File: src/rtl/vga_timing_pkg.sv
// Shared timing constants and lock-FSM state type for the VGA sync decoder.
// Holds the 640x480@60 reference timing (800x525 totals, 640x480 visible,
// 96-clock hsync, 2-line vsync) plus the counter widths used by the decoder.
package vga_timing_pkg;

  localparam int H_TOTAL_DEF  = 800;
  localparam int V_TOTAL_DEF  = 525;
  localparam int H_ACTIVE_DEF = 640;
  localparam int V_ACTIVE_DEF = 480;
  localparam int H_SYNC_W     = 96;
  localparam int V_SYNC_W     = 2;

  localparam int CNT_W = 10;
  localparam int ACC_W = 19;

  typedef enum logic [1:0] {
    SEARCH  = 2'd0,
    MEASURE = 2'd1,
    LOCKED  = 2'd2
  } lock_state_e;

endpackage

File: src/rtl/sync_period_counter.sv
// Falling-edge detector plus saturating period counter for one sync signal.
// Ports:
//   clk, rst_n : clock, asynchronous active-low reset
//   sync_n     : already-registered active-low sync
//   tick       : count enable (every clock for h, every line start for v)
//   start      : falling edge of sync_n this cycle
//   err        : start seen with a measured period other than TOTAL
module sync_period_counter
  import vga_timing_pkg::*;
#(
  parameter int TOTAL = 800
) (
  input  logic clk,
  input  logic rst_n,
  input  logic sync_n,
  input  logic tick,
  output logic start,
  output logic err
);

  logic             sync_d_p1;
  logic [CNT_W-1:0] period_p1;

  function automatic logic [CNT_W-1:0] sat_inc(input logic [CNT_W-1:0] v);
    return (v == {CNT_W{1'b1}}) ? v : v + 1'b1;
  endfunction

  assign start = sync_d_p1 & ~sync_n;
  // The compare uses the count before the restart, so a coincident tick on
  // the start cycle belongs to the new period.
  assign err   = start & (period_p1 != CNT_W'(TOTAL));

  // ---- stage p1: edge history and period count ----
  always_ff @(posedge clk or negedge rst_n) begin
    if (!rst_n) begin
      sync_d_p1 <= 1'b0;
      period_p1 <= '0;
    end else begin
      sync_d_p1 <= sync_n;
      if (start)
        period_p1 <= tick ? CNT_W'(1) : '0;
      else if (tick)
        period_p1 <= sat_inc(period_p1);
    end
  end

endmodule

File: src/rtl/vga_sync_decoder.sv
// Recovers pixel coordinates from a VGA sync/blank stream, tracks timing lock
// and counts lit red/green pixels per frame.
// Ports:
//   VGA_clk, rst_n          : pixel clock, asynchronous active-low reset
//   VGA_hSync, VGA_vSync    : active-low syncs
//   blank_n                 : high inside the visible area
//   pix_r, pix_g, pix_b     : colour channel MSBs
//   px_x, px_y, px_valid    : recovered coordinates, two clocks after the pixel
//   frame_done              : pulse when red_cnt/green_cnt update
//   locked, timing_err      : lock status, pulse on loss of lock
//   red_cnt, green_cnt      : lit-pixel counts of the last complete locked frame
module vga_sync_decoder
  import vga_timing_pkg::*;
#(
  parameter int H_TOTAL  = H_TOTAL_DEF,
  parameter int V_TOTAL  = V_TOTAL_DEF,
  parameter int H_ACTIVE = H_ACTIVE_DEF,
  parameter int V_ACTIVE = V_ACTIVE_DEF
) (
  input  logic             VGA_clk,
  input  logic             rst_n,
  input  logic             VGA_hSync,
  input  logic             VGA_vSync,
  input  logic             blank_n,
  input  logic             pix_r,
  input  logic             pix_g,
  input  logic             pix_b,
  output logic [CNT_W-1:0] px_x,
  output logic [CNT_W-1:0] px_y,
  output logic             px_valid,
  output logic             frame_done,
  output logic             locked,
  output logic             timing_err,
  output logic [ACC_W-1:0] red_cnt,
  output logic [ACC_W-1:0] green_cnt
);

  lock_state_e state, state_nxt;

  logic hs_p0, vs_p0, blank_p0, r_p0, g_p0;
  logic blank_p1;
  logic line_start, line_err, frame_start, frame_err;
  logic blank_rise, blank_fall;
  logic h_act_err, v_act_err, vs_act_err, any_err;
  logic meas_err;
  logic [CNT_W-1:0] act_cnt_p1, act_lines_p1, x_run_p1, y_run_p1, x_cur;
  logic [ACC_W-1:0] red_acc, green_acc, red_sum, green_sum;

  // Blue has no counter; it is part of the pixel interface only.
  logic unused_pix_b;
  assign unused_pix_b = pix_b;

  function automatic logic [CNT_W-1:0] sat_inc(input logic [CNT_W-1:0] v);
    return (v == {CNT_W{1'b1}}) ? v : v + 1'b1;
  endfunction

  function automatic logic [ACC_W-1:0] acc_add(input logic [ACC_W-1:0] a,
                                               input logic             inc);
    return (a == {ACC_W{1'b1}}) ? a : a + ACC_W'(inc);
  endfunction

  // ---- stage p0: input registers ----
  always_ff @(posedge VGA_clk or negedge rst_n) begin
    if (!rst_n) begin
      hs_p0    <= 1'b0;
      vs_p0    <= 1'b0;
      blank_p0 <= 1'b0;
      r_p0     <= 1'b0;
      g_p0     <= 1'b0;
    end else begin
      hs_p0    <= VGA_hSync;
      vs_p0    <= VGA_vSync;
      blank_p0 <= blank_n;
      r_p0     <= pix_r;
      g_p0     <= pix_g;
    end
  end

  sync_period_counter #(.TOTAL(H_TOTAL)) u_h_period (
    .clk    (VGA_clk),
    .rst_n  (rst_n),
    .sync_n (hs_p0),
    .tick   (1'b1),
    .start  (line_start),
    .err    (line_err)
  );

  sync_period_counter #(.TOTAL(V_TOTAL)) u_v_period (
    .clk    (VGA_clk),
    .rst_n  (rst_n),
    .sync_n (vs_p0),
    .tick   (line_start),
    .start  (frame_start),
    .err    (frame_err)
  );

  assign blank_rise = blank_p0 & ~blank_p1;
  assign blank_fall = ~blank_p0 & blank_p1;

  // An active cycle beyond H_ACTIVE, an active line beyond V_ACTIVE, or any
  // active cycle during vertical sync breaks the expected raster.
  assign h_act_err  = blank_p0 & ~line_start & (act_cnt_p1 >= CNT_W'(H_ACTIVE));
  assign v_act_err  = blank_rise & ~frame_start & (act_lines_p1 >= CNT_W'(V_ACTIVE));
  assign vs_act_err = blank_p0 & ~vs_p0;
  assign any_err    = line_err | frame_err | h_act_err | v_act_err | vs_act_err;

  assign locked = (state == LOCKED);

  assign x_cur     = blank_rise ? '0 : sat_inc(x_run_p1);
  // The pixel on the frame-start cycle still belongs to the closing frame.
  assign red_sum   = acc_add(red_acc,   blank_p0 & r_p0);
  assign green_sum = acc_add(green_acc, blank_p0 & g_p0);

  always_comb begin
    state_nxt = state;
    case (state)
      SEARCH:  if (frame_start) state_nxt = MEASURE;
      MEASURE: if (frame_start && !meas_err && !any_err) state_nxt = LOCKED;
      LOCKED:  if (any_err) state_nxt = SEARCH;
      default: state_nxt = SEARCH;
    endcase
  end

  // ---- stage p1: lock state, raster tracking, accumulation, outputs ----
  always_ff @(posedge VGA_clk or negedge rst_n) begin
    if (!rst_n) begin
      state      <= SEARCH;
      meas_err   <= 1'b0;
      timing_err <= 1'b0;
    end else begin
      state      <= state_nxt;
      timing_err <= locked & any_err;
      // Each frame start opens a fresh measurement window.
      if (frame_start)
        meas_err <= 1'b0;
      else if (any_err)
        meas_err <= 1'b1;
    end
  end

  always_ff @(posedge VGA_clk or negedge rst_n) begin
    if (!rst_n) begin
      blank_p1     <= 1'b0;
      act_cnt_p1   <= '0;
      act_lines_p1 <= '0;
      x_run_p1     <= '0;
      y_run_p1     <= '0;
      px_x         <= '0;
      px_y         <= '0;
      px_valid     <= 1'b0;
      red_acc      <= '0;
      green_acc    <= '0;
      red_cnt      <= '0;
      green_cnt    <= '0;
      frame_done   <= 1'b0;
    end else begin
      blank_p1 <= blank_p0;

      if (line_start)
        act_cnt_p1 <= blank_p0 ? CNT_W'(1) : '0;
      else if (blank_p0)
        act_cnt_p1 <= sat_inc(act_cnt_p1);

      if (frame_start)
        act_lines_p1 <= blank_rise ? CNT_W'(1) : '0;
      else if (blank_rise)
        act_lines_p1 <= sat_inc(act_lines_p1);

      if (blank_p0)
        x_run_p1 <= x_cur;

      if (frame_start)
        y_run_p1 <= '0;
      else if (blank_fall)
        y_run_p1 <= sat_inc(y_run_p1);

      px_valid <= blank_p0 & locked;
      if (blank_p0 && locked) begin
        px_x <= x_cur;
        px_y <= y_run_p1;
      end

      frame_done <= frame_start & locked;
      if (frame_start) begin
        red_acc   <= '0;
        green_acc <= '0;
        if (locked) begin
          red_cnt   <= red_sum;
          green_cnt <= green_sum;
        end
      end else begin
        red_acc   <= red_sum;
        green_acc <= green_sum;
      end
    end
  end

endmodule

File: config.mk
export PLATFORM = ihp-sg13g2
export DESIGN_NAME = vga_sync_decoder
export DESIGN_NICKNAME = d
export VERILOG_FILES = /design/src/rtl/vga_timing_pkg.sv /design/src/rtl/sync_period_counter.sv /design/src/rtl/vga_sync_decoder.sv
export SDC_FILE = /design/constraint.sdc
export NUM_CORES = 1
export LEC_CHECK = 0
export BUFFER_PORTS_ARGS = -buffer_cell sg13g2_buf_4
export CORE_MARGIN = 22
export CORE_UTILIZATION = 55
export CTS_CLUSTER_DIAMETER = 50
export DETAILED_ROUTE_END_ITERATION = 6
export PLACE_DENSITY = 0.87
export SYNTH_ARGS = -nofsm -noshare
export SYNTH_HDL_FRONTEND = slang
export SYNTH_SLANG_ARGS = --single-unit
File: constraint.sdc
create_clock -name VGA_clk -period 1.35 [get_ports VGA_clk]
set_input_delay 0.0675 -clock VGA_clk [delete_from_list [all_inputs] [get_ports VGA_clk]]
set_output_delay 0.0675 -clock VGA_clk [all_outputs]
set_load 0.03 [all_outputs]
==> Word level (Yosys, flattened, before mapping) <==
Cells that the tools add are included.
{ "op_classes": {"eq_ne": 20, "muxes": 29, "bitwise_logic": 26, "n_reduce_logical": 17, "n_lt_le_gt_ge": 2, "addsub": 8} }
{ "ops": {"columns": ["op", "n"], "rows": [
  ["$mux W10", 16],
  ["$mux W19", 4],
  ["$add A10 B1 Y10 const B", 6],
  ["$eq A10 B10 Y1 const B", 6],
  ["$add A19 B1 Y19", 2],
  ["$eq A19 B19 Y1 const B", 2],
  ["$ne A10 B10 Y1 const B", 2],
  ["$and A1 B1 Y1", 16],
  ["$ne A2 B2 Y1 const B", 7],
  ["$ge A10 B10 Y1 const B", 1],
  ["$ge A10 B9 Y1 const B", 1],
  ["$reduce_and A2 Y1", 5],
  ["$reduce_bool A2 Y1", 5],
  ["$mux W2", 3],
  ["$not A1 Y1", 6],
  ["$pmux W2 S3", 1],
  ["$mux W1", 5],
  ["$or A1 B1 Y1", 4],
  ["$logic_and A1 B1 Y1", 3],
  ["$reduce_and A3 Y1", 1],
  ["$eq A2 B1 Y1 const B", 1],
  ["$eq A2 B2 Y1 const B", 1],
  ["$logic_not A1 Y1", 2],
  ["$logic_not A2 Y1", 1],
  ["$ne A2 B1 Y1 const B", 1]
]} }
{ "word_totals": {"in_bits": 8, "wordCells": 127, "reg_bits": 170, "out_inout_bits": 62} }

==> Depth between registers and ports, before layout <==
Gate-level depths: netlist (run 1).
{ "depth": {"ltp_word": 12, "mapped_depth": 9, "mapped_depth_nobuf": 7} }

==> Cells and area by module <==
A second synthesis (run 1) with hierarchy kept.
{ "hier_totals": {"cells_unflattened": 810, "area_unflattened_um2": 14418.5} }
{ "by_module_without_submodules": {"columns": ["module", "cells_per_inst", "seq_area_each_um2", "area_each_um2", "n_inst"], "rows": [
  ["vga_sync_decoder", 683, 7250.3, 12322.9, 1],
  ["sync_period_counter (u_v_period)", 64, 538.9, 1063.2, 1],
  ["sync_period_counter (u_h_period)", 63, 538.9, 1032.4, 1]
]} }

==> Worst setup path before layout (run 1) <==
OpenSTA, ideal clock, no wires.
{ "synth_timing": {"path_kind": "reg-to-reg", "from": "register blank_p0", "to": "register green_cnt[16]", "period_less_slack_ps": 1248, "stages_incl_launch_ff": 8, "setup_ps": 119, "path_buffers": 2, "t_required_ps": 1231, "arrival_ps": 1129, "slack_ps": 102, "path_cell_list": "dfrbpq_1 > buf_16 > nand4_1 > buf_4 > nor4_2 > nand4_1 > a22oi_1 > mux2_1"} }
{ "synth_via": {"elab_chain_cells": 3} }
{ "synth_lines": {"columns": ["item", "line_no", "rtl"], "rows": [
  ["start, declared", "vga_sync_decoder.sv:40", "logic hs_p0, vs_p0, blank_p0, r_p0, g_p0;"],
  ["start signal, assigned", "vga_sync_decoder.sv:73", "blank_p0 <= blank_n;"],
  ["$and A1 B1 Y1", "vga_sync_decoder.sv:112", "assign green_sum = acc_add(green_acc, blank_p0 & g_p0);"],
  ["$add A19 B1 Y19", "vga_sync_decoder.sv:59", "return (a == {ACC_W{1'b1}}) ? a : a + ACC_W'(inc);"],
  ["$mux W19", "vga_sync_decoder.sv:59", null],
  ["end signal, assigned", "vga_sync_decoder.sv:189", "green_cnt <= green_sum;"],
  ["end, declared", "vga_sync_decoder.sv:35", "output logic [ACC_W-1:0] green_cnt"]
]} }
No other way between the ends.
A chain may end at the register's enable or synchronous reset.

==> Final worst setup path (run 1) <==
{ "layout_timing": {"from": "register green_acc[0]", "to": "register green_acc[8]"} }
{ "layout_via": {"elab_chain_cells": 3, "word_cells_on_any_way": 4, "classes_between": "1 x add/sub; 1 x eq/ne; 2 x mux"} }
{ "layout_lines": {"columns": ["item", "line_no", "rtl"], "rows": [
  ["start, declared", "vga_sync_decoder.sv:47", "logic [ACC_W-1:0] red_acc, green_acc, red_sum, green_sum;"],
  ["start signal, assigned", "vga_sync_decoder.sv:193", "green_acc <= green_sum;"],
  ["$add A19 B1 Y19 or $eq A19 B19 Y1 (tied branches)", "vga_sync_decoder.sv:59", null],
  ["$mux W19 *", "vga_sync_decoder.sv:59", null],
  ["$mux W19 *", "vga_sync_decoder.sv:184", "if (frame_start) begin"]
]} }
Mark *: on every way between the ends. The rest lies on a longest branch, timed or not.

==> results of run 1 <==
[cells by family (layout without fill, tap and decap cells)]
logic type | count (synthesis) | count (layout) | synth area share
flops | 170 | 170 | 0.5853
compound gates | 161 | 161 | 0.1095
simple gates | 286 | 286 | 0.1843
buf+inv | 87 | 283 | 0.04501
xor+xnor | 52 | 52 | 0.05304
mux | 18 | 18 | 0.02295
[flip-flops by register name, summed over array words and instances (netlist names), 2 cells and up]
register	count
state	2
x_run_p1	10
red_acc	19
px_x	10
u_v_period.period_p1	10
px_y	10
y_run_p1	10
red_cnt	19
act_lines_p1	10
u_h_period.period_p1	10
act_cnt_p1	10
green_acc	19
green_cnt	19
[per-stage QoR]
step / worst slack [ns] / area (sq um) / power, mW
floorplan: 0.1021 / 14230 / 7.786
global placement: 0.04045 / 15580 / 8.119
detailed placement: -0.05974 / 15580 / 8.143
CTS: 0.02364 / 17240 / 13.32
global route: -0.009690 / 17370 / 13.63
finish: 0.07474 / 17370 / 13.27
[power groups by stage]
stage / registers, mW / clock network, mW / logic (mW)
3_3_place_gp: 7.40 / 0 / 0.716
3_5_place_dp: 7.41 / 0 / 0.729
2_1_floorplan: 7.49 / 0 / 0.296
5_1_grt: 7.38 / 5.43 / 0.818
6_report: 7.36 / 5.17 / 0.748
4_1_cts: 7.36 / 5.21 / 0.754
[metal layers]
metal,wire [um],vias up,global-route usage
Metal3,10140,153,0.1152
Metal2,13470,2818,0.2010
Metal1,-,3201,-
Metal5,0,-,0
Metal4,662,0,0.001697
[layout by cell type (no fill, tap or decap), drive strengths merged, types with 3 or more instances in the layout]
master       synthesis  final
nand2b               6      6
o21ai               43     43
nand4               25     25
nor4                13     13
a21oi               81     81
a21o                15     15
dlygate4sd3          0      6
and4                14     14
mux2                18     18
nand2               55     55
xnor2               38     38
xor2                14     14
and2                28     28
buf                 48    228
a22oi               21     21
inv                 39     49
nand3               25     25
and3                10     10
nor2                60     60
nand3b               3      3
or2                  7      7
nor2b               12     12
nor3                26     26
dfrbpq             170    170
[cell type report]
type | count | area share
inverters | 39 | 0.01222
repair buffers | 185 | 0.1135
multi-input cells | 517 | 0.3049
flip-flops and latches | 170 | 0.4797
clock inverters | 10 | 0.003134
clock buffers | 49 | 0.08662
[final timing paths]
kind	slack, ns	end	startpoint
setup / recovery	0.07	green_acc[8]$_DFF_PN0_	green_acc[0]$_DFF_PN0_
hold / removal	0.16	r_p0$_DFF_PN0_	pix_r
setup reg to reg	0.07	green_acc[8]$_DFF_PN0_	green_acc[0]$_DFF_PN0_
hold reg to reg	0.22	u_h_period.sync_d_p1$_DFF_PN0_	hs_p0$_DFF_PN0_
max in group asynchronous	0.55	green_cnt[10]$_DFFE_PN0P_	rst_n
min in group asynchronous	0.39	red_cnt[9]$_DFFE_PN0P_	rst_n
[worst reg2reg max path, delay by kind of cell (launching register included)]
family / cells / stage delay [ns]
AO/OA/AOI/OAI: 1 / 0.09
AND/OR/NAND/NOR: 3 / 0.57
XOR/XNOR: 1 / 0.12
buffers and inverters: 1 / 0.16
flip-flops: 1 / 0.20
[repair_timing]
item,in CTS,in global routing
hold buffers,6,0
endpoints found under the setup margin,5,47
resized for setup,1,15
hold endpoints to repair,6,0
setup buffers,0,9
pin swaps,0,10
==> reports/metrics.yaml, run 1 <==
timing:
  finalHoldViolCount: 0
  period_minus_slack_ns: 1.275
  drv_fanout: 1
  fin_tns_setup_ns: 0
  tightest_slew_ns: 0.3732
  drv_slew: 0
  fin_worst_hold_slack_ns: 0.1596
  setup_viol: 0
  max_freq_mhz: 784.2
  fin_crit_sh: 0.9446
  relSlewSlack: 0.8512
  skew_ns: 0.01402
cts:
  ctsLongestPathBuffers: 3
  clk_latency_ns: 0.38
  cts_tree: "done"
  path_clk_slew_ns: 0.03
  cts_buffers: 49
  cts_max_level: 5
  clockRootBuffer: "buf_8"
  cts.sinks: 170
logic_synthesis:
  synth_top_area_share: 0.5853
  ys_ff_latch: 170
  synth.net_count: 782
  yosysTopAreaCell: "dfrbpq_1"
  synth_area_leaders: "dfrbpq_1 (59%), a21oi_1 (5.2%), xnor2_1 (3.9%)"
  netlist_instances: 774
  ys_seq_area_frac: 0.5853
  synth_most_common_cell: "dfrbpq_1"
  ys.flop_type: "dfrbpq_1"
  yosys_warnings: 1
  synth_common_cells: "dfrbpq_1 (170), a21oi_1 (81), nor2_1 (60)"
  synth_cell_type_count: 30
  syn-cell-area_sq_mm: 0.01423
  syn_area_per_cell_sq_um: 18.39
die:
  taps: 0
  num_rows: 42
  coreArea_sq_mm: 0.02545
  die_width_um: 204.9
  die_area_sq_mm: 0.04196
  chipHeight_um: 204.9
  initial_core_util: 0.5591
  num_io_pins: 70
detailed_routing:
  route.detailed.drc: 0
  wire_per_inst_um: 25.03
  avgViaCountPerCell: 6.363
  num_vias: 6172
  routed_wl_um: 24280
  first_pass_iters: 5
  antenna_left: 0
  drt_iter0_drc: 415
final_layout:
  nNetsFinal: 970
  final_util: 0.6823
  fill_cells: 1087
  final-instance-count-excl-fill: 970
  drive_gt1_frac: 0.1557
  multi_input_area_sq_mm: 0.005294
  diodes: 0
  area_growth_pct: 22.03
  regArea_sq_mm: 0.008330
worst_setup_path:
  worst-endpoint-required_ns: 1.59
  cpPeakStageDelay_ns: 0.20
  worstPathCellList: "nand4_1 > buf_2 > nor3_2 > and3_1 > xnor2_1 > a21oi_1"
  path_delay_family: "simple AND/OR/NAND/NOR gates"
  critPathCaptureType: "flop"
  cp_max_fo: 5
  r2r_cells: 6
  start_kind: "flop"
  worst-path-stages: 6
  worstPathArrival_ns: 1.52
  critPathKind: "reg2reg"
  crit_slowest_cell: "dfrbpq_1"
  path_buf_inv: 1
placed_design:
  dp_hpwl_um: 17350
  place.gp.congestion: 0.5182
  numPortBuffers: 68
  dp.cells: 896
global_route:
  overflow: 0
  grt_start_max_net_pins: 17
  grt_pass1_wl_um: 38300
  grt_use_total: 0.07702
  antenna_found_initial: 0
  grt_pass1_vias: 6110
flow_run:
  drv_cap: 0
power_and_ir_drop:
  pwr-share-seq: 0.554
  ir_worst_vdd_mv: 19.33
  p_leak_nw: 647.9
  clkPwrFrac: 0.389
  power_frac_comb: 0.056
  swShare: 0.1667
  powerDensity_mw_per_mm2: 764.4
  internal_power_mw: 11.06
  switching_power_mw: 2.213
hold_path:
  holdPathStages: 2
  min_path_type: "in2reg"
outcome:
  status: "complete, but fails checks"
  violations: "fanout limit"
No activity file was read; power rests on OpenSTA's default activity.
==> run 2, diff against run 1 <==
--- a/config.mk
+++ b/config.mk
@@ -6,11 +6,13 @@
 export NUM_CORES = 1
 export LEC_CHECK = 0
 export BUFFER_PORTS_ARGS = -buffer_cell sg13g2_buf_4
+export CELL_PAD_IN_SITES_DETAIL_PLACEMENT = 1
+export CELL_PAD_IN_SITES_GLOBAL_PLACEMENT = 1
 export CORE_MARGIN = 22
-export CORE_UTILIZATION = 55
+export CORE_UTILIZATION = 48
 export CTS_CLUSTER_DIAMETER = 50
 export DETAILED_ROUTE_END_ITERATION = 6
-export PLACE_DENSITY = 0.87
+export PLACE_DENSITY = 0.91
 export SYNTH_ARGS = -nofsm -noshare
 export SYNTH_HDL_FRONTEND = slang
 export SYNTH_SLANG_ARGS = --single-unit
==> run 2 against run 1 <==
The run still ends with fanout limit unresolved. Worst hold slack gained 0.014 ns. Combinational power grew 4.9%. Critical path depth grew 1. Count of clock-buffer cells in the layout is the same. First-iteration DRC count shrank 4.1%. Highest routed layer unchanged.
==> reports/metrics.yaml, run 2 (synthesis gave the netlist of run 1 again) <==
die:
  taps: 0  # unchanged
  coreArea_sq_mm: 0.02923  # +15%
  die_width_um: 216.2  # +5.5%
  initial_core_util: 0.4868  # -0.07226
  chipHeight_um: 216.2  # +5.5%
  die_area_sq_mm: 0.04673  # +11%
  num_rows: 45  # +7.1%
  num_io_pins: 70  # unchanged
detailed_routing:
  drt-metal2-wl_um: 18350  # +36%
  wire_per_inst_um: 32.00  # +28%
  route.detailed.drc: 0  # unchanged
  routed_wl_um: 31550  # +30%
  avgViaCountPerCell: 6.814  # +7.1%
  first_pass_iters: 5  # unchanged
  drt_iter0_drc: 398  # -4.1%
  antenna_left: 0  # unchanged
  metal4WireLength_um: 1196  # +81%
  num_vias: 6719  # +8.9%
  metal3_wirelength_um: 12000  # +18%
global_route:
  grt_use_total: 0.08881  # +0.01179
  grt_pass1_wl_um: 48990  # +28%
  antenna_found_initial: 0  # unchanged
  grt_start_max_net_pins: 17  # unchanged
  grt_pass1_vias: 6824  # +12%
  overflow: 0  # unchanged
timing:
  grt_setup_unrepaired: "true"
  worst_slack_ns: 0.01431  # -0.06043 ns
  drv_fanout: 1  # unchanged
  finalHoldViolCount: 0  # unchanged
  drv_slew: 0  # unchanged
  relSlewSlack: 0.8938  # +0.04263
  skew_ns: 0.01107  # -0.002946 ns
  tightest_slew_ns: 0.2663  # -0.1069 ns
  max_freq_mhz: 748.7  # -4.5%
  setup_viol: 0  # unchanged
  period_minus_slack_ns: 1.336  # +0.06043 ns
  fin_crit_sh: 0.9894  # +0.04477
cts:
  path_clk_slew_ns: 0.03  # about the same
  cts_max_level: 5  # unchanged
  clk_latency_ns: 0.37  # about the same
  cts_buffers: 49  # unchanged
  cts.sinks: 170  # unchanged
  ctsLongestPathBuffers: 3  # unchanged
  clockRootBuffer: "buf_8"
  cts_tree: "done"
final_layout:
  fill_cells: 1822  # +68%
  diodes: 0  # unchanged
  final_common_cell: "dfrbpq_1"
  nNetsFinal: 986  # +1.6%
  area_growth_pct: 23.12
  drive_gt1_frac: 0.1684  # +0.01269
  final_util: 0.5994  # -0.08290
  final_cell_mix: "dfrbpq_1 (165), buf_1 (99), a21oi_1 (80)"
worst_setup_path:
  critPathCaptureType: "flop"
  worstPathCellList: "nand4_1 > buf_2 > nor4_2 > buf_8 > nand4_1 > a22oi_1 > and2_1"
  worst-endpoint-required_ns: 1.60  # about the same
  crit_slowest_cell: "dfrbpq_2"
  worstPathArrival_ns: 1.58  # +0.06 ns
  cp_common_cell: "nand4_1"
  cpPeakStageDelay_ns: 0.22  # +0.02 ns
  cp_max_fo: 8  # +3
  critPathKind: "reg2reg"
  start_kind: "flop"
power_and_ir_drop:
  power_frac_comb: 0.058  # +0.002
  clkPwrFrac: 0.392  # +0.003
  p_leak_nw: 746.2  # +15%
  pwr-share-seq: 0.550  # -0.004
  internal_power_mw: 11.06  # about the same
  ir_worst_vdd_mv: 17.60  # -8.9%
  switching_power_mw: 2.359  # +6.6%
  swShare: 0.1757  # +0.009007
  powerDensity_mw_per_mm2: 766.1  # +0.23%
hold_path:
  min_path_type: "in2reg"
outcome:
  status: "complete, but fails checks"
  violations: "fanout limit"
placed_design:
  place_ws_ns: -0.005913  # +0.05383 ns
  place.gp.congestion: 0.4974  # -4.0%
  numPortBuffers: 68  # unchanged
  dp_hpwl_um: 19970  # +15%
flow_run:
  drv_cap: 0  # unchanged
==> run 2: changes by cell type in the layout (fill, tap and decap cells not counted), moves of 2 or more <==
cell / previous run / this run
buf_1: 89 / 99
buf_2: 18 / 23
buf_4: 70 / 72
dfrbpq_1: 169 / 165
dfrbpq_2: 1 / 5
nand2_1: 54 / 52
nand2_2: 1 / 3
==> run 2: stage by stage <==
stage / cells / hold WS (ns) / area (sq um) / setup TNS (ns) / total power, mW
6_report: 986 / 0.1740 / 17520 / 0 / 13.42
5_1_grt: 986 / 0.1444 / 17520 / -0.1306 / 13.78
4_1_cts: 975 / 0.1423 / 17360 / 0 / 13.43
3_5_place_dp: 905 / 0.1604 / 15650 / -0.005913 / 8.163
3_3_place_gp: 905 / 0.1594 / 15650 / 0 / 8.130
2_1_floorplan: 774 / 0.09973 / 14230 / 0 / 7.786
==> run 2: per-layer routing <==
| layer | part of all wire | vias to the layer above | GRT usage |
|---|---|---|---|
| Metal5 | 0 | - | 0 |
| Metal4 | 0.038 | 0 | 0.003939 |
| Metal3 | 0.38 | 176 | 0.1165 |
| Metal2 | 0.58 | 3301 | 0.2512 |
| Metal1 | - | 3242 | - |
==> run 2: worst paths after layout <==
kind	from	slack [ns]	to	cells after the start
setup / recovery	blank_p0$_DFF_PN0_	0.01	green_acc[16]$_DFF_PN0_	7
hold reg to reg	hs_p0$_DFF_PN0_	0.23	u_h_period.sync_d_p1$_DFF_PN0_	0
min in group asynchronous	rst_n	0.31	hs_p0$_DFF_PN0_	2
hold / removal	pix_r	0.17	r_p0$_DFF_PN0_	2
setup reg to reg	blank_p0$_DFF_PN0_	0.01	green_acc[16]$_DFF_PN0_	7
max in group asynchronous	rst_n	0.48	px_x[3]$_DFFE_PN0P_	4
==> run 2: final cells by class <==
class / count / area, sq um / share of cell area
clock buffer: 49 / 1504 / 0.08585
clock inverter: 10 / 54.43 / 0.003107
inverter: 39 / 212.3 / 0.01212
multi-input combinational: 517 / 5318 / 0.3035
sequential: 170 / 8337 / 0.4759
timing repair buffer: 201 / 2094 / 0.1195
==> run 2: timing repair <==
action | 4_1_cts | 5_1_grt
resized for setup | 5 | 20
pin swaps | 4 | 12
hold buffers | 6 | 0
endpoints found under the setup margin | 16 | 82
hold endpoints to repair | 6 | 0
gates cloned | 0 | 0
setup buffers | 5 | 12
==> run 2: power groups by stage <==
stage | sequential (mW) | combinational [mW] | clock [mW]
final | 7.38 | 0.785 | 5.26
after global routing | 7.40 | 0.856 | 5.52
after CTS | 7.37 | 0.785 | 5.27
after detailed placement | 7.42 | 0.745 | 0
after global placement | 7.40 | 0.726 | 0
after floorplan | 7.49 | 0.296 | 0
==> run 2: critical path: cells and delay by family, from the launching register on <==
kind | cells | cell delay (ns)
AO/OA/AOI/OAI | 1 | 0.15
buffers and inverters | 2 | 0.24
flip-flops | 1 | 0.22
AND/OR/NAND/NOR | 4 | 0.60
==> run 3, diff against run 2 <==
--- a/config.mk
+++ b/config.mk
@@ -6,13 +6,12 @@
 export NUM_CORES = 1
 export LEC_CHECK = 0
 export BUFFER_PORTS_ARGS = -buffer_cell sg13g2_buf_4
-export CELL_PAD_IN_SITES_DETAIL_PLACEMENT = 1
-export CELL_PAD_IN_SITES_GLOBAL_PLACEMENT = 1
+export CORE_ASPECT_RATIO = 0.7
 export CORE_MARGIN = 22
-export CORE_UTILIZATION = 48
+export CORE_UTILIZATION = 55
 export CTS_CLUSTER_DIAMETER = 50
 export DETAILED_ROUTE_END_ITERATION = 6
-export PLACE_DENSITY = 0.91
+export PLACE_DENSITY = 0.87
 export SYNTH_ARGS = -nofsm -noshare
 export SYNTH_HDL_FRONTEND = slang
 export SYNTH_SLANG_ARGS = --single-unit
==> run 3 against run 2 <==
The run ends with fanout limit, setup timing unresolved. Critical path depth unchanged. Worst hold slack got worse by 0.0043 ns. Core utilization rose by 8.6 points. Setup slack worse by 0.024 ns. Register-to-register slack lost 0.02 ns. Fmax fell by 1.7%. Power decreased by 0.65%. Routed wire length down 17%. Count of clock-buffer cells in the layout unchanged. Final area down 0.65%. Clock power decreased by 1%. Clock skew is 0.0011 ns lower.
==> reports/metrics.yaml, run 3 (synthesis gave the netlist of run 1 again) <==
worst_setup_path:
  worstPathArrival_ns: 1.61  # +0.03 ns
  start_kind: "flop"
  crit_end: "red_cnt[14]$_DFFE_PN0P_"
  crit_start: "red_acc[6]$_DFF_PN0_"
  crit_slowest_cell: "dfrbpq_1"
  r2r_cells: 7  # unchanged
  r2r_start: "red_acc[6]$_DFF_PN0_"
  worstPathCellList: "nand4_1 > buf_1 > nor4_2 > buf_2 > a21o_1 > nand3_1 > mux2_1"
  critPathCaptureType: "flop"
  critPathKind: "reg2reg"
  r2r_end: "red_cnt[14]$_DFFE_PN0P_"
  worst-endpoint-required_ns: 1.60  # about the same
  cp_max_fo: 4  # -4
  cpPeakStageDelay_ns: 0.21  # about the same
  regToRegSetupSlack_ns: -0.009  # -0.02 ns
cts:
  ctsLongestPathBuffers: 3  # unchanged
  clockRootBuffer: "buf_8"
  path_clk_slew_ns: 0.03  # about the same
  cts.sinks: 170  # unchanged
  cts_buffers: 49  # unchanged
  clk_latency_ns: 0.37  # about the same
  cts_max_level: 5  # unchanged
  cts_tree: "done"
detailed_routing:
  avgViaCountPerCell: 6.508  # -4.5%
  first_pass_iters: 4  # -1
  drt_iter0_drc: 289  # -27%
  route.detailed.drc: 0  # unchanged
  wire_per_inst_um: 27.12  # -15%
  routed_wl_um: 26340  # -17%
  num_vias: 6319  # -6.0%
  antenna_left: 0  # unchanged
die:
  taps: 0  # unchanged
  num_rows: 35  # -22%
  die_area_sq_mm: 0.04219  # -9.7%
  chipHeight_um: 178.6  # -17%
  initial_core_util: 0.5602  # +0.07337
  coreArea_sq_mm: 0.02540  # -13%
  num_io_pins: 70  # unchanged
  die_width_um: 236.3  # +9.3%
final_layout:
  regArea_sq_mm: 0.008332  # about the same
  final_cell_mix: "dfrbpq_1 (168), buf_1 (92), a21oi_1 (80)"
  finalInstanceArea_sq_mm: 0.01741  # -0.65%
  multi_input_area_sq_mm: 0.005307  # -0.20%
  drive_gt1_frac: 0.1565  # -0.01182
  fill_cells: 1075  # -41%
  final_common_cell: "dfrbpq_1"
  final_util: 0.6852  # +0.08584
  nNetsFinal: 971  # -1.5%
  area_growth_pct: 22.31
  diodes: 0  # unchanged
placed_design:
  place_ws_ns: 0.05095  # +0.05686 ns
  place.gp.congestion: 0.4918  # -1.1%
  dp_hpwl_um: 18030  # -9.7%
  placed_area_sq_mm: 0.01563  # -0.10%
  numPortBuffers: 68  # unchanged
timing:
  max_freq_mhz: 735.7  # -1.7%
  drv_fanout: 1  # unchanged
  skew_ns: 0.009950  # -0.001121 ns
  fin_crit_sh: 1.007  # +0.01748
  setup_viol: 1  # +1
  tightest_slew_ns: 0.3390  # +0.07273 ns
  drv_slew: 0  # unchanged
  relSlewSlack: 0.8648  # -0.02901
  finalHoldViolCount: 0  # unchanged
  worst_slack_ns: -0.009291  # -0.02360 ns
  period_minus_slack_ns: 1.359  # +0.02360 ns
global_route:
  grt_pass1_wl_um: 40900  # -17%
  grt_start_max_net_pins: 17  # unchanged
  grt_use_total: 0.08244  # -0.006373
  grt_pass1_vias: 6446  # -5.5%
  overflow: 0  # unchanged
  antenna_found_initial: 0  # unchanged
power_and_ir_drop:
  p_leak_nw: 643.8  # -14%
  powerDensity_mw_per_mm2: 766.2  # about the same
  ir_worst_vdd_mv: 13.27  # -25%
  total_power_mw: 13.34  # -0.65%
outcome:
  status: "complete, but fails checks"
  violations: "fanout limit, setup timing"
hold_path:
  min_path_type: "in2reg"
flow_run:
  drv_cap: 0  # unchanged
## run 3: cell types whose count changed in the layout (fill, tap and decap cells not counted), sizes merged
cell / delta
buf: -15
## run 3: report_power, final
| group | switching (mW) | internal [mW] |
|---|---|---|
| sequential | 0.160 | 7.21 |
| combinational | 0.443 | 0.322 |
| clock | 1.67 | 3.53 |
| total | 2.27 | 11.1 |
## run 3: how the worst min path moves through the flow
| stage | startpoint | to | slack [ns] | cells after the start |
|---|---|---|---|---|
| after global placement | pix_r | r_p0$_DFF_PN0_ | 0.16 | 1 |
| after detailed placement | VGA_hSync | hs_p0$_DFF_PN0_ | 0.16 | 1 |
| after CTS | VGA_hSync | hs_p0$_DFF_PN0_ | 0.15 | 2 |
| after floorplan | blank_n | blank_p0$_DFF_PN0_ | 0.1 | 0 |
| after global routing | VGA_hSync | hs_p0$_DFF_PN0_ | 0.15 | 2 |
| final | VGA_hSync | hs_p0$_DFF_PN0_ | 0.17 | 2 |
## run 3: routing by layer
| metal | GRT usage | wire [um] |
|---|---|---|
| Metal5 | 0 | 9 |
| Metal3 | 0.1255 | 11210 |
| Metal2 | 0.2103 | 13830 |
| Metal4 | 0.004690 | 1289 |
## run 3: timing repair
action / 4_1_cts / 5_1_grt
endpoints found under the hold margin: 6 / 0
pin swaps: 1 / 6
hold buffers: 6 / 0
gates resized for setup: 0 / 20
endpoints found under the setup margin: 3 / 42
setup buffers: 1 / 4
## run 3: cell type report
type | count | area share
Inverter | 39 | 0.01230
Clock buffer | 49 | 0.08642
Sequential cell | 170 | 0.4787
Timing Repair Buffer | 186 | 0.1146
Clock inverter | 10 | 0.003127
Multi-Input combinational cell | 517 | 0.3049
## run 3: critical path: cells and delay by family (launching register included)
family / cells / cell delay (ns)
buffers and inverters: 2 / 0.26
AOI/OAI and AO/OA: 1 / 0.11
and+or+nand+nor: 3 / 0.50
DFF: 1 / 0.21
muxes: 1 / 0.15
## run 3: per-stage QoR
step / cells / hold WS [ns] / setup TNS (ns)
floorplan: 774 / 0.09973 / 0
detailed placement: 901 / 0.1602 / 0
global placement: 901 / 0.1594 / 0
finish: 971 / 0.1697 / -0.009291
global route: 971 / 0.1483 / -0.5598
CTS: 967 / 0.1512 / 0
